--- src/rtl/simd_stream_pkg.sv ---
// Shared types for the SIMD result streaming path: FSM state encoding and row layout.
package simd_stream_pkg;

  localparam int PE_COUNT   = 4;
  localparam int DATA_WIDTH = 32;
  localparam int ADDR_WIDTH = 10;
  localparam int LANE_IDX_W = $clog2(PE_COUNT);

  typedef enum logic [1:0] {IDLE, FETCH, STREAM, FINISH} rs_state_t;

  typedef logic [PE_COUNT-1:0][DATA_WIDTH-1:0] row_t;

endpackage

--- src/rtl/result_streamer_lane_serializer.sv ---
// Row buffer plus lane index: presents one lane per beat, lane 0 first, with a one-row prefetch slot.
module lane_serializer
  import simd_stream_pkg::*;
#(
  parameter int PE_COUNT   = simd_stream_pkg::PE_COUNT,
  parameter int DATA_WIDTH = simd_stream_pkg::DATA_WIDTH
) (
  input  logic                                 clk,
  input  logic                                 rst,
  input  logic                                 active_i,
  input  logic                                 dout_vld_i,
  input  logic [PE_COUNT-1:0][DATA_WIDTH-1:0]  dout_i,
  input  logic                                 tready_i,
  output logic [DATA_WIDTH-1:0]                tdata_o,
  output logic                                 tvalid_o,
  output logic                                 lane_last_o,
  output logic                                 row_consumed_o
);

  localparam int LW = $clog2(PE_COUNT);
  localparam logic [LW-1:0] LANE_LAST = LW'(PE_COUNT - 1);
  localparam logic [LW-1:0] LANE_ONE  = LW'(1);

  logic [PE_COUNT-1:0][DATA_WIDTH-1:0] cur_row_q, nxt_row_q, row_src;
  logic                                cur_vld_q, nxt_vld_q, hs;
  logic [LW-1:0]                       lane_q;

  // The first row of a drain is shown straight from the BRAM output so the
  // first beat is not delayed by a capture cycle.
  always_comb begin
    row_src        = cur_vld_q ? cur_row_q : dout_i;
    tvalid_o       = active_i & (cur_vld_q | dout_vld_i);
    hs             = tvalid_o & tready_i;
    lane_last_o    = (lane_q == LANE_LAST);
    row_consumed_o = hs & lane_last_o;
    tdata_o        = tvalid_o ? row_src[lane_q] : '0;
  end

  always_ff @(posedge clk) begin
    if (rst || !active_i) begin
      cur_vld_q <= 1'b0;
      nxt_vld_q <= 1'b0;
      lane_q    <= '0;
    end else begin
      if (dout_vld_i && !cur_vld_q) begin
        cur_row_q <= dout_i;
        cur_vld_q <= 1'b1;
      end else if (dout_vld_i) begin
        nxt_row_q <= dout_i;
        nxt_vld_q <= 1'b1;
      end
      if (hs) begin
        if (lane_last_o) begin
          lane_q <= '0;
          if (nxt_vld_q) begin
            cur_row_q <= nxt_row_q;
            nxt_vld_q <= 1'b0;
          end else if (dout_vld_i) begin
            cur_row_q <= dout_i;
            nxt_vld_q <= 1'b0;
          end else begin
            cur_vld_q <= 1'b0;
          end
        end else begin
          lane_q <= lane_q + LANE_ONE;
        end
      end
    end
  end

endmodule

--- src/rtl/result_streamer.sv ---
// Drains word_count rows of the R BRAM onto a valid/ready beat stream, lane 0 first.
// RESULT_STREAMER_ROW_LAST_EN: tlast on every row end instead of only the final beat.
module result_streamer
  import simd_stream_pkg::*;
#(
  parameter int PE_COUNT   = simd_stream_pkg::PE_COUNT,
  parameter int DATA_WIDTH = simd_stream_pkg::DATA_WIDTH,
  parameter int ADDR_WIDTH = simd_stream_pkg::ADDR_WIDTH
) (
  input  logic                                 clk,
  input  logic                                 rst,
  input  logic                                 start,
  input  logic [ADDR_WIDTH-1:0]                base_addr,
  input  logic [ADDR_WIDTH:0]                  word_count,
  output logic                                 busy,
  output logic                                 done,
  output logic                                 bram_r_rd_en,
  output logic [ADDR_WIDTH-1:0]                bram_r_raddr,
  input  logic [PE_COUNT-1:0][DATA_WIDTH-1:0]  bram_r_dout,
  output logic [DATA_WIDTH-1:0]                m_tdata,
  output logic                                 m_tvalid,
  input  logic                                 m_tready,
  output logic                                 m_tlast
);

  localparam logic [ADDR_WIDTH:0]   CNT_ONE  = (ADDR_WIDTH+1)'(1);
  localparam logic [ADDR_WIDTH-1:0] ADDR_ONE = ADDR_WIDTH'(1);

  rs_state_t             state_q, state_d;
  logic [ADDR_WIDTH-1:0] addr_q;
  logic [ADDR_WIDTH:0]   req_left_q, rows_rem_q;
  logic                  pf_q, rd_fire_q;
  logic                  stream_act, pf_fire, row_consumed, lane_last, final_row;

  always_comb begin
    stream_act = (state_q == STREAM);
    pf_fire    = stream_act & pf_q & (req_left_q != '0);
    final_row  = (rows_rem_q == CNT_ONE);
  end

  always_comb begin
    state_d      = state_q;
    busy         = 1'b0;
    done         = 1'b0;
    bram_r_rd_en = 1'b0;
    unique case (state_q)
      IDLE: if (start) state_d = (word_count == '0) ? FINISH : FETCH;
      FETCH: begin
        busy         = 1'b1;
        bram_r_rd_en = 1'b1;
        state_d      = STREAM;
      end
      STREAM: begin
        busy         = 1'b1;
        bram_r_rd_en = pf_fire;
        if (row_consumed && final_row) state_d = FINISH;
      end
      FINISH: begin
        done    = 1'b1;
        state_d = IDLE;
      end
      default: state_d = IDLE;
    endcase
  end

  assign bram_r_raddr = addr_q;

  // One read is outstanding per current row: pf_q re-arms whenever a row starts.
  always_ff @(posedge clk) begin
    if (rst) begin
      state_q    <= IDLE;
      addr_q     <= '0;
      req_left_q <= '0;
      rows_rem_q <= '0;
      pf_q       <= 1'b0;
      rd_fire_q  <= 1'b0;
    end else begin
      state_q   <= state_d;
      rd_fire_q <= bram_r_rd_en;
      if (state_q == IDLE && start) begin
        addr_q     <= base_addr;
        req_left_q <= word_count;
        rows_rem_q <= word_count;
      end
      if (bram_r_rd_en) begin
        addr_q     <= addr_q + ADDR_ONE;
        req_left_q <= req_left_q - CNT_ONE;
      end
      if (row_consumed) rows_rem_q <= rows_rem_q - CNT_ONE;
      if (state_q == FETCH || row_consumed) pf_q <= 1'b1;
      else if (pf_fire)                     pf_q <= 1'b0;
    end
  end

  lane_serializer #(
    .PE_COUNT   (PE_COUNT),
    .DATA_WIDTH (DATA_WIDTH)
  ) u_ser (
    .clk            (clk),
    .rst            (rst),
    .active_i       (stream_act),
    .dout_vld_i     (rd_fire_q & stream_act),
    .dout_i         (bram_r_dout),
    .tready_i       (m_tready),
    .tdata_o        (m_tdata),
    .tvalid_o       (m_tvalid),
    .lane_last_o    (lane_last),
    .row_consumed_o (row_consumed)
  );

`ifdef RESULT_STREAMER_ROW_LAST_EN
  assign m_tlast = m_tvalid & lane_last;
`else
  assign m_tlast = m_tvalid & lane_last & final_row;
`endif

endmodule

--- config.mk ---
export PLATFORM = ihp-sg13g2
export DESIGN_NAME = result_streamer
export DESIGN_NICKNAME = d
export VERILOG_FILES = /design/src/rtl/simd_stream_pkg.sv /design/src/rtl/result_streamer_lane_serializer.sv /design/src/rtl/result_streamer.sv
export SDC_FILE = /design/constraint.sdc
export NUM_CORES = 1
export LEC_CHECK = 0
export ABC_CLOCK_PERIOD_IN_PS = 3400
export BUFFER_PORTS_ARGS = -buffer_cell sg13g2_buf_2
export CELL_PAD_IN_SITES_DETAIL_PLACEMENT = 0
export CELL_PAD_IN_SITES_GLOBAL_PLACEMENT = 1
export CORE_MARGIN = 20
export CORE_UTILIZATION = 40
export DETAILED_ROUTE_END_ITERATION = 10
export PLACE_DENSITY = 0.75
export SYNTH_ARGS = -nofsm -noshare
export SYNTH_HDL_FRONTEND = slang
export SYNTH_SLANG_ARGS = --single-unit
--- constraint.sdc ---
create_clock -name clk -period 3.4 [get_ports clk]
set_input_delay 0.17 -clock clk [delete_from_list [all_inputs] [get_ports clk]]
set_output_delay 0.17 -clock clk [all_outputs]
set_load 0.005 [all_outputs]
==> impl_metrics.csv, run 1 <==
group,metric,value,unit
outcome,status,"complete, no violations",
floorplan,rows,71,
critical_path,critical_path.slowest_cell,"buf_1",
critical_path,cp-end-kind,"primary output",
worst_hold_path,min_from,"bram_r_dout[7]",
sta,final.setup_skew,0.0109,ns
yosys,yosysSeqAreaShare,48.9,%
critical_path,arrival,2.47,ns
layout,antenna_cells,0,
grt,antenna_found_initial,0,
yosys,synth_cells,1504,
grt,grt_pass1_vias,13478,
clock_tree,cts-buffers-inserted,46,
clock_tree,postCtsSetupBuffers,0,
clock_tree,cts_root_buffer,"buf_8",
drt,vias,12679,
placement,place_congestion,0.534,
pwr,powerDensity,241,nW/um^2
grt,grt_pass1_wl,99100,um
floorplan,ioPinCount,200,
floorplan,initial_core_util,40.7,%
flow_run,maxCapViolCount,0,
critical_path,cpMostUsedCell,"buf_1",
critical_path,crit_fanout,8,
floorplan,die_height,312,um
pwr,leakage,2570,nW
sta,timing.final.crit_share,77.5,%
sta,slew_headroom,73.4,%
floorplan,nWellTaps,0,
clock_tree,cts.reportedPaths.clkPinSlew,0.03,ns
yosys,yosysMostFrequentCell,"dfrbpq_1",
yosys,synth.distinct_cells,37,
critical_path,crit_path_end,"m_tdata[14]",
grt,overflow,0,
critical_path,worst-r2r-setup-slack,1.20,ns
clock_tree,cts_buffer_depth,3,
critical_path,critical_path.cell_chain,"buf_1 -> buf_1 -> buf_1 -> buf_1 -> mux4_1 -> nand2b_1 -> a21oi_1 -> buf_2",
sta,finalMaxSlewViolations,0,
grt,grt_max_degree,9,
sta,period_minus_slack,2.64,ns
yosys,syn_area,29700,sq um
floorplan,core,72900,sq um
floorplan,fp.dieW,312,um
critical_path,timing.rr.start,"state_q[0]",
clock_tree,cts_sinks,296,
sta,fin_setup_tns,0,ns
clock_tree,ctsHoldBuffers,0,
sta,timing.fmax,0.379,GHz
critical_path,crit_path_start,"u_ser.cur_vld_q",
yosys,synth.avg_cell_area,19.7,sq um
drt,drc,0,
pwr,total_power,8.39,mW
floorplan,dieArea,97500,sq um
sta,setup_viol,0,
sta,tightest_slew,0.667,ns
drt,vias_per_cell,6.12,
yosys,ys_top_cells_by_area,"dfrbpq_1 (49%), mux2_1 (8.3%), mux4_1 (8.2%)",
clock_tree,postCtsResizedCells,0,
drt,wl_per_cell,32.1,um
drt,wirelength,66500,um
clock_tree,clk_latency,0.32,ns
yosys,yosys_warnings,1,
yosys,synth_top_area_share,48.9,%
drt,drt_pass1_iterations,5,
sta,final_hold_viol_count,0,
layout,drive_above_1_share,13.0,%
drt,dr.first_iter.drc_count,689,
worst_hold_path,hp-class,"input pin to register",
pwr,ir_drop,4.87,mV
placement,io_buffers,199,
layout,syn_to_final_growth,17.4,%
clock_tree,h-tree-depth,3,
clock_tree,cts_tree,"done",
yosys,ys.flop_type,"dfrbpq_1",
critical_path,critical_path_class,"register to primary output",
grt,grt.total_usage,8.70,%
drt,drtAntennaViolNets,0,
yosys,synth_largest_area_cell,"dfrbpq_1",
layout,finalNetCount,2225,
critical_path,ff2ff_path_depth,10,
critical_path,slowest_delay,0.40,ns
critical_path,start_kind,"register",
sta,drv_fanout,0,
yosys,ys_seq_elements,296,
critical_path,r2r_end,"u_ser.cur_row_q[81]",
placement,place_hpwl,52700,um
sta,rsz0062_at_grt,"no",
critical_path,crit_required,3.23,ns
yosys,ys_top_cells_by_count,"dfrbpq_1 (296), a21oi_1 (190), nand2_1 (179)",
-- cell type report --
class                           instances  area, sq um
Clock buffer                           49         2030
Fill cell                            4208        38100
Inverter                               10         67.1
Multi-Input combinational cell       1038        12900
Sequential cell                       296        14500
Tie cell                              296         2150
Timing Repair Buffer                  384         3180
-- state kept, by name (all words and copies together) (netlist names) --
| register | cells |
|---|---|
| u_ser.cur_row_q | 128 |
| u_ser.nxt_row_q | 128 |
| req_left_q | 11 |
| rows_rem_q | 11 |
| bram_r_raddr | 10 |
| state_q | 2 |
| u_ser.lane_q | 2 |
| pf_q | 1 |
| rd_fire_q | 1 |
| u_ser.cur_vld_q | 1 |
| u_ser.nxt_vld_q | 1 |
-- per-stage QoR --
step	setup WS [ns]	instance area [sq um]	utilization [%]	cells	hold WS (ns)
after floorplan	2.14	31800	-	1799	0.276
after global placement	1.17	32800	45.0	2024	0.293
after detailed placement	1.13	32800	45.0	2024	0.301
after CTS	0.771	34800	47.8	2073	0.0226
after global routing	0.628	34800	47.8	2073	0.0158
final	0.765	34800	47.8	2073	0.0650
-- cells by family after synthesis --
family / share of synthesized area, %
buffers and inverters: 7.59
other: 0.0245
multiplexers: 16.5
XOR/XNOR: 0.147
AND/OR/NAND/NOR: 9.27
AO/OA/AOI/OAI: 17.5
flip-flops: 48.9
-- placed cells by master, fill, tap and decap left out, types with 3 or more instances in the layout --
master	count
a21oi_1	190
a21oi_2	8
a22oi_1	16
mux4_1	64
buf_2	205
o21ai_1	143
a221oi_1	13
nor2b_1	13
nand3b_1	6
inv_1	9
buf_8	10
nor4_1	7
dfrbpq_1	296
a21o_1	134
and2_1	12
buf_16	40
nand3_1	13
nor2_1	31
nor3_1	8
and3_1	3
buf_1	178
tiehi	296
nand4_1	4
nand2b_1	41
mux2_1	136
or4_1	3
nand2_1	179
-- power by group --
group / switching [mW] / internal (mW)
registers: 0.0650 / 4.91
clock network: 1.05 / 1.90
logic: 0.251 / 0.209
-- worst min-delay path by stage --
stage                                     end  slack (ns)  cells past startpoint
after CTS                  u_ser.nxt_row_q[7]        0.02                      2
after global routing       u_ser.nxt_row_q[9]        0.02                      2
final                      u_ser.nxt_row_q[7]        0.06                      2
after global placement          rows_rem_q[7]        0.29                      2
after detailed placement  u_ser.cur_row_q[86]        0.30                      1
after floorplan                rows_rem_q[10]        0.28                      2
-- per-layer routing --
layer / global-route usage, % / up-vias / routed length, um
Metal1: - / 6528 / -
Metal2: 20.6 / 5912 / 34500
Metal3: 14.5 / 233 / 30400
Metal4: 0.261 / 6 / 1540
Metal5: 0 / - / 40
-- critical path: cells and delay by family, from the launching register on --
| kind | cells | cell delay [ns] |
|---|---|---|
| AO/OA/AOI/OAI | 1 | 0.09 |
| buffers and inverters | 5 | 1.43 |
| multiplexers | 1 | 0.36 |
| AND/OR/NAND/NOR | 1 | 0.06 |
| flip-flops | 1 | 0.19 |
Power figures use the tool's default switching activity.
==> run 2, diff against run 1 <==
ABC_CLOCK_PERIOD_IN_PS = 2800   (was 3400)
clock period = 2.8 ns   (was 3.4 ns; I/O delays follow)
==> run 2 against run 1 <==
Against the previous run: sequential power up 21%; final cell count increased by 0.58%; core utilization up 0.15 points; via count shrank 0.74%; sequential share of layout area down 0.13 points; register-to-register slack got worse by 0.51 ns; total power increased by 21%; clock skew fell by 0.0031 ns; critical path type unchanged.
==> impl_metrics.csv, run 2 (same netlist as run 1, synthesis figures left out) <==
group,metric,value,unit
layout,antenna_cells,0,
sta,final_hold_viol_count,0,
pwr,ir_drop,5.65,mV
outcome,status,"complete, no violations",
clock_tree,cts_sinks,296,
clock_tree,postCtsResizedCells,0,
clock_tree,cts_buffer_depth,3,
floorplan,die_height,312,um
sta,period_minus_slack,2.14,ns
layout,reg_top3,"u_ser.cur_row_q: 128 flops, u_ser.nxt_row_q: 128 flops",
grt,grt_max_degree,9,
critical_path,critical_path_class,"register to primary output",
floorplan,initial_core_util,40.7,%
drt,drtAntennaViolNets,0,
floorplan,ioPinCount,200,
critical_path,crit_required,2.66,ns
worst_hold_path,hp-class,"input pin to register",
placement,placed_area,32900,sq um
sta,finalMaxSlewViolations,0,
drt,drc,0,
clock_tree,cts-buffers-inserted,46,
pwr,leakage,2560,nW
drt,dr.first_iter.drc_count,635,
drt,metal4_length,1230,um
clock_tree,cts_root_buffer,"buf_8",
sta,timing.final.crit_share,76.4,%
drt,wl_metal2,34500,um
pwr,powerDensity,292,nW/um^2
floorplan,rows,71,
drt,routed-wl-metal3,30400,um
layout,drive_above_1_share,12.9,%
sta,setup_viol,0,
sta,slew_headroom,75.8,%
drt,vias,12585,
sta,fin_setup_tns,0,ns
sta,drv_fanout,0,
grt,overflow,0,
grt,grt_pass1_wl,99500,um
grt,grt.total_usage,8.70,%
layout,syn_to_final_growth,17.8,%
grt,antenna_found_initial,0,
floorplan,fp.dieW,312,um
sta,rsz0062_at_grt,"no",
placement,place_congestion,0.535,
floorplan,core,72900,sq um
layout,layout_common_cells,"dfrbpq_1 (296), tiehi (296), buf_2 (206)",
layout,nFillCells,4240,
critical_path,crit_fanout,8,
sta,final.setup_skew,0.00785,ns
drt,vias_per_cell,6.04,
critical_path,cp-end-kind,"primary output",
critical_path,start_kind,"register",
floorplan,dieArea,97500,sq um
floorplan,nWellTaps,0,
flow_run,maxCapViolCount,0,
clock_tree,cts_tree,"done",
placement,io_buffers,199,
grt,grt_pass1_vias,13431,
clock_tree,cts.reportedPaths.clkPinSlew,0.03,ns
placement,place_hpwl,52800,um
drt,drt_pass1_iterations,4,
drt,wirelength,66100,um
critical_path,arrival,2.00,ns
drt,wl_per_cell,31.7,um
clock_tree,clk_latency,0.31,ns
sta,timing.fmax,0.468,GHz
sta,tightest_slew,0.606,ns
clock_tree,h-tree-depth,3,
layout,finalNetCount,2237,
layout,final_area,34900,sq um
## run 2: what timing repair did
item	CTS	global route
endpoints found under the hold margin	0	2
hold buffers	0	2
setup buffers	0	0
## run 2: cell type report
class                   instances  area (sq um)  area share (%)
multi-input cells            1038         12900            36.9
clock buffers                  49          2030            5.80
tie cells                     296          2150            6.15
inverters                      10          67.1           0.192
repair buffers                396          3280            9.40
flip-flops and latches        296         14500            41.5
## run 2: where the power goes
group | internal [mW] | switching (mW) | total (mW)
Sequential | 5.97 | 0.0812 | 6.05
Clock | 2.30 | 1.27 | 3.58
Combinational | 0.256 | 0.304 | 0.560
Total | 8.53 | 1.66 | 10.2
## run 2: layer usage
| metal | GRT usage [%] | part of all wire (%) |
|---|---|---|
| Metal3 | 14.5 | 46 |
| Metal2 | 20.9 | 52 |
| Metal5 | 0 | 0 |
| Metal4 | 0.0261 | 1.9 |
## run 2: path summary, 6_finish.rpt
kind,startpoint,to,slack (ns),cells past startpoint
max,u_ser.lane_q[0],m_tdata[31],0.66,7
min reg2reg,u_ser.cur_row_q[65],u_ser.cur_row_q[65],0.31,1
min,bram_r_dout[81],u_ser.nxt_row_q[81],0.04,2
max reg2reg,u_ser.cur_vld_q,u_ser.nxt_row_q[84],0.69,7
## run 2: stage by stage
stage                     worst slack (ns)  instances  util, %  hold slack [ns]  power, mW
final                                0.661       2085     47.9           0.0421       10.2
after global placement               0.658       2034     45.1            0.296       6.63
after CTS                            0.546       2083     47.9          0.00116       10.2
after floorplan                       1.54       1799        -            0.246       6.44
after detailed placement             0.638       2034     45.1            0.300       6.64
after global routing                 0.423       2085     47.9         0.000854       10.4
## run 2: worst max-delay path: stages, from the launching register on
cell and delay (ns):
dfrbpq_1 0.24, buf_1 0.27, buf_1 0.29, buf_1 0.31
mux4_1 0.30, nand2_1 0.05, a21oi_1 0.11, buf_2 0.11
==> run 3, diff against run 2 <==
ABC_CLOCK_PERIOD_IN_PS = 1850   (was 2800)
PLACE_DENSITY = 0.78   (was 0.75)
clock period = 1.85 ns   (was 2.8 ns; I/O delays follow)
==> run 3 against run 2 <==
Against the previous run: wire length is 3.5% higher; sequential cell count unchanged; setup slack worse by 0.52 ns; sequential share of layout area decreased by 2.9 points; clock skew is 0.0016 ns higher.
==> impl_metrics.csv, run 3 (same netlist as run 1, synthesis figures left out) <==
group,metric,value,unit
layout,layout_common_cells,"dfrbpq_1 (296), tiehi (296), buf_2 (240)",
layout,antenna_cells,0,
sta,timing.final.crit_share,92.5,%
placement,place_hpwl,53400,um
sta,rsz0062_at_grt,"yes",
pwr,leakage,2470,nW
drt,dr.first_iter.drc_count,745,
sta,drv_fanout,0,
placement,io_buffers,199,
clock_tree,h-tree-depth,3,
layout,nFillCells,3973,
clock_tree,clk_latency,0.32,ns
sta,worst_slack,0.139,ns
grt,grt.total_usage,8.99,%
clock_tree,cts_root_buffer,"buf_8",
floorplan,rows,71,
layout,syn_to_final_growth,26.7,%
floorplan,dieArea,97500,sq um
clock_tree,cts.reportedPaths.clkPinSlew,0.03,ns
pwr,ir_drop,11.5,mV
grt,grt_pass1_vias,14282,
floorplan,core,72900,sq um
critical_path,start_kind,"register",
drt,vias,13463,
flow_run,maxCapViolCount,0,
pwr,total_power,15.6,mW
drt,wl_per_cell,30.4,um
floorplan,ioPinCount,200,
sta,final.setup_skew,0.00946,ns
placement,post-place-ws,0.179,ns
worst_hold_path,hp-class,"input pin to register",
clock_tree,cts_tree,"done",
sta,period_minus_slack,1.71,ns
critical_path,crit_required,2.05,ns
clock_tree,cts_sinks,296,
placement,place_congestion,0.524,
floorplan,nWellTaps,0,
drt,wirelength,68500,um
drt,drc,0,
grt,grt_pass1_wl,103000,um
clock_tree,cts_buffer_depth,3,
sta,holdWs,0.0306,ns
drt,drtAntennaViolNets,0,
floorplan,initial_core_util,40.7,%
floorplan,fp.dieW,312,um
critical_path,crit_fanout,7,
outcome,status,"complete, no violations",
drt,vias_per_cell,5.99,
layout,reg_top3,"u_ser.cur_row_q: 128 flops, u_ser.nxt_row_q: 128 flops",
layout,drive_above_1_share,14.2,%
drt,wl_metal2,35900,um
grt,grt_max_degree,9,
pwr,powerDensity,416,nW/um^2
drt,drt_pass1_iterations,5,
grt,antenna_found_initial,0,
clock_tree,cts-buffers-inserted,46,
grt,overflow,0,
sta,setup_viol,0,
sta,slew_headroom,85.6,%
layout,fin_util,51.5,%
sta,tightest_slew,0.361,ns
sta,final_hold_viol_count,0,
sta,finalMaxSlewViolations,0,
drt,routed-wl-metal3,30600,um
sta,timing.fmax,0.585,GHz
floorplan,die_height,312,um
layout,final_area,37600,sq um
drt,metal4_length,1940,um
critical_path,critical_path_class,"register to register",
critical_path,arrival,1.91,ns
placement,placed_area,33200,sq um
critical_path,cp-end-kind,"register",
layout,finalNetCount,2401,
-- run 3: changes by cell type in the layout (fill, tap and decap cells not counted) --
cell           delta
buf_2            +34
nand2b_2          +1
buf_4            +11
buf_8             +4
dlygate4sd3_1   +137
nand2b_1          -1
buf_1            -22
-- run 3: final cells by class --
type                       count  area, sq um  share of cell area, %
sequential                   296        14500                   38.6
inverter                      10         67.1                  0.179
clock buffer                  49         2030                   5.39
multi-input combinational   1038        12900                   34.4
timing repair buffer         560         5920                   15.8
tie                          296         2150                   5.72
-- run 3: final timing paths --
kind | slack, ns | startpoint | cells after the start | to
min | 0.03 | m_tready | 3 | state_q[0]
max reg2reg | 0.14 | state_q[0] | 9 | bram_r_raddr[1]
min reg2reg | 0.31 | u_ser.cur_row_q[114] | 1 | u_ser.cur_row_q[114]
max | 0.14 | state_q[0] | 9 | bram_r_raddr[1]
-- run 3: where the power goes --
part	internal (mW)	switching [mW]
Clock	3.49	1.93
Sequential	9.03	0.122
Combinational	0.551	0.504
Total	13.1	2.56
-- run 3: metal layers --
| metal | up-vias | GRT usage, % | part of all wire (%) |
|---|---|---|---|
| Metal3 | 321 | 14.6 | 45 |
| Metal5 | - | 0 | 0.060 |
| Metal1 | 6893 | - | - |
| Metal2 | 6241 | 21.9 | 52 |
| Metal4 | 8 | 0.274 | 2.8 |
-- run 3: critical path: stages (launching register included) --
cell           delay [ns]
dfrbpq_1             0.21
buf_1                0.15
buf_1                0.16
nor2_1               0.09
and2_1               0.15
a221oi_1             0.11
buf_2                0.18
a22oi_1              0.11
a21oi_2              0.08
dlygate4sd3_1        0.36
-- run 3: what timing repair did --
item | in CTS | in global routing
setup endpoints to repair | 14 | 35
hold buffers | 138 | 1
gates resized for setup | 8 | 12
gates cloned | 0 | 0
endpoints found under the hold margin | 142 | 1
pin swaps | 0 | 1
setup buffers | 0 | 4
-- run 3: through the flow --
stage / setup TNS (ns) / instances
after floorplan: 0 / 1799
after global placement: 0 / 2057
after detailed placement: 0 / 2057
after CTS: 0 / 2244
after global routing: -0.00339 / 2249
final: 0 / 2249
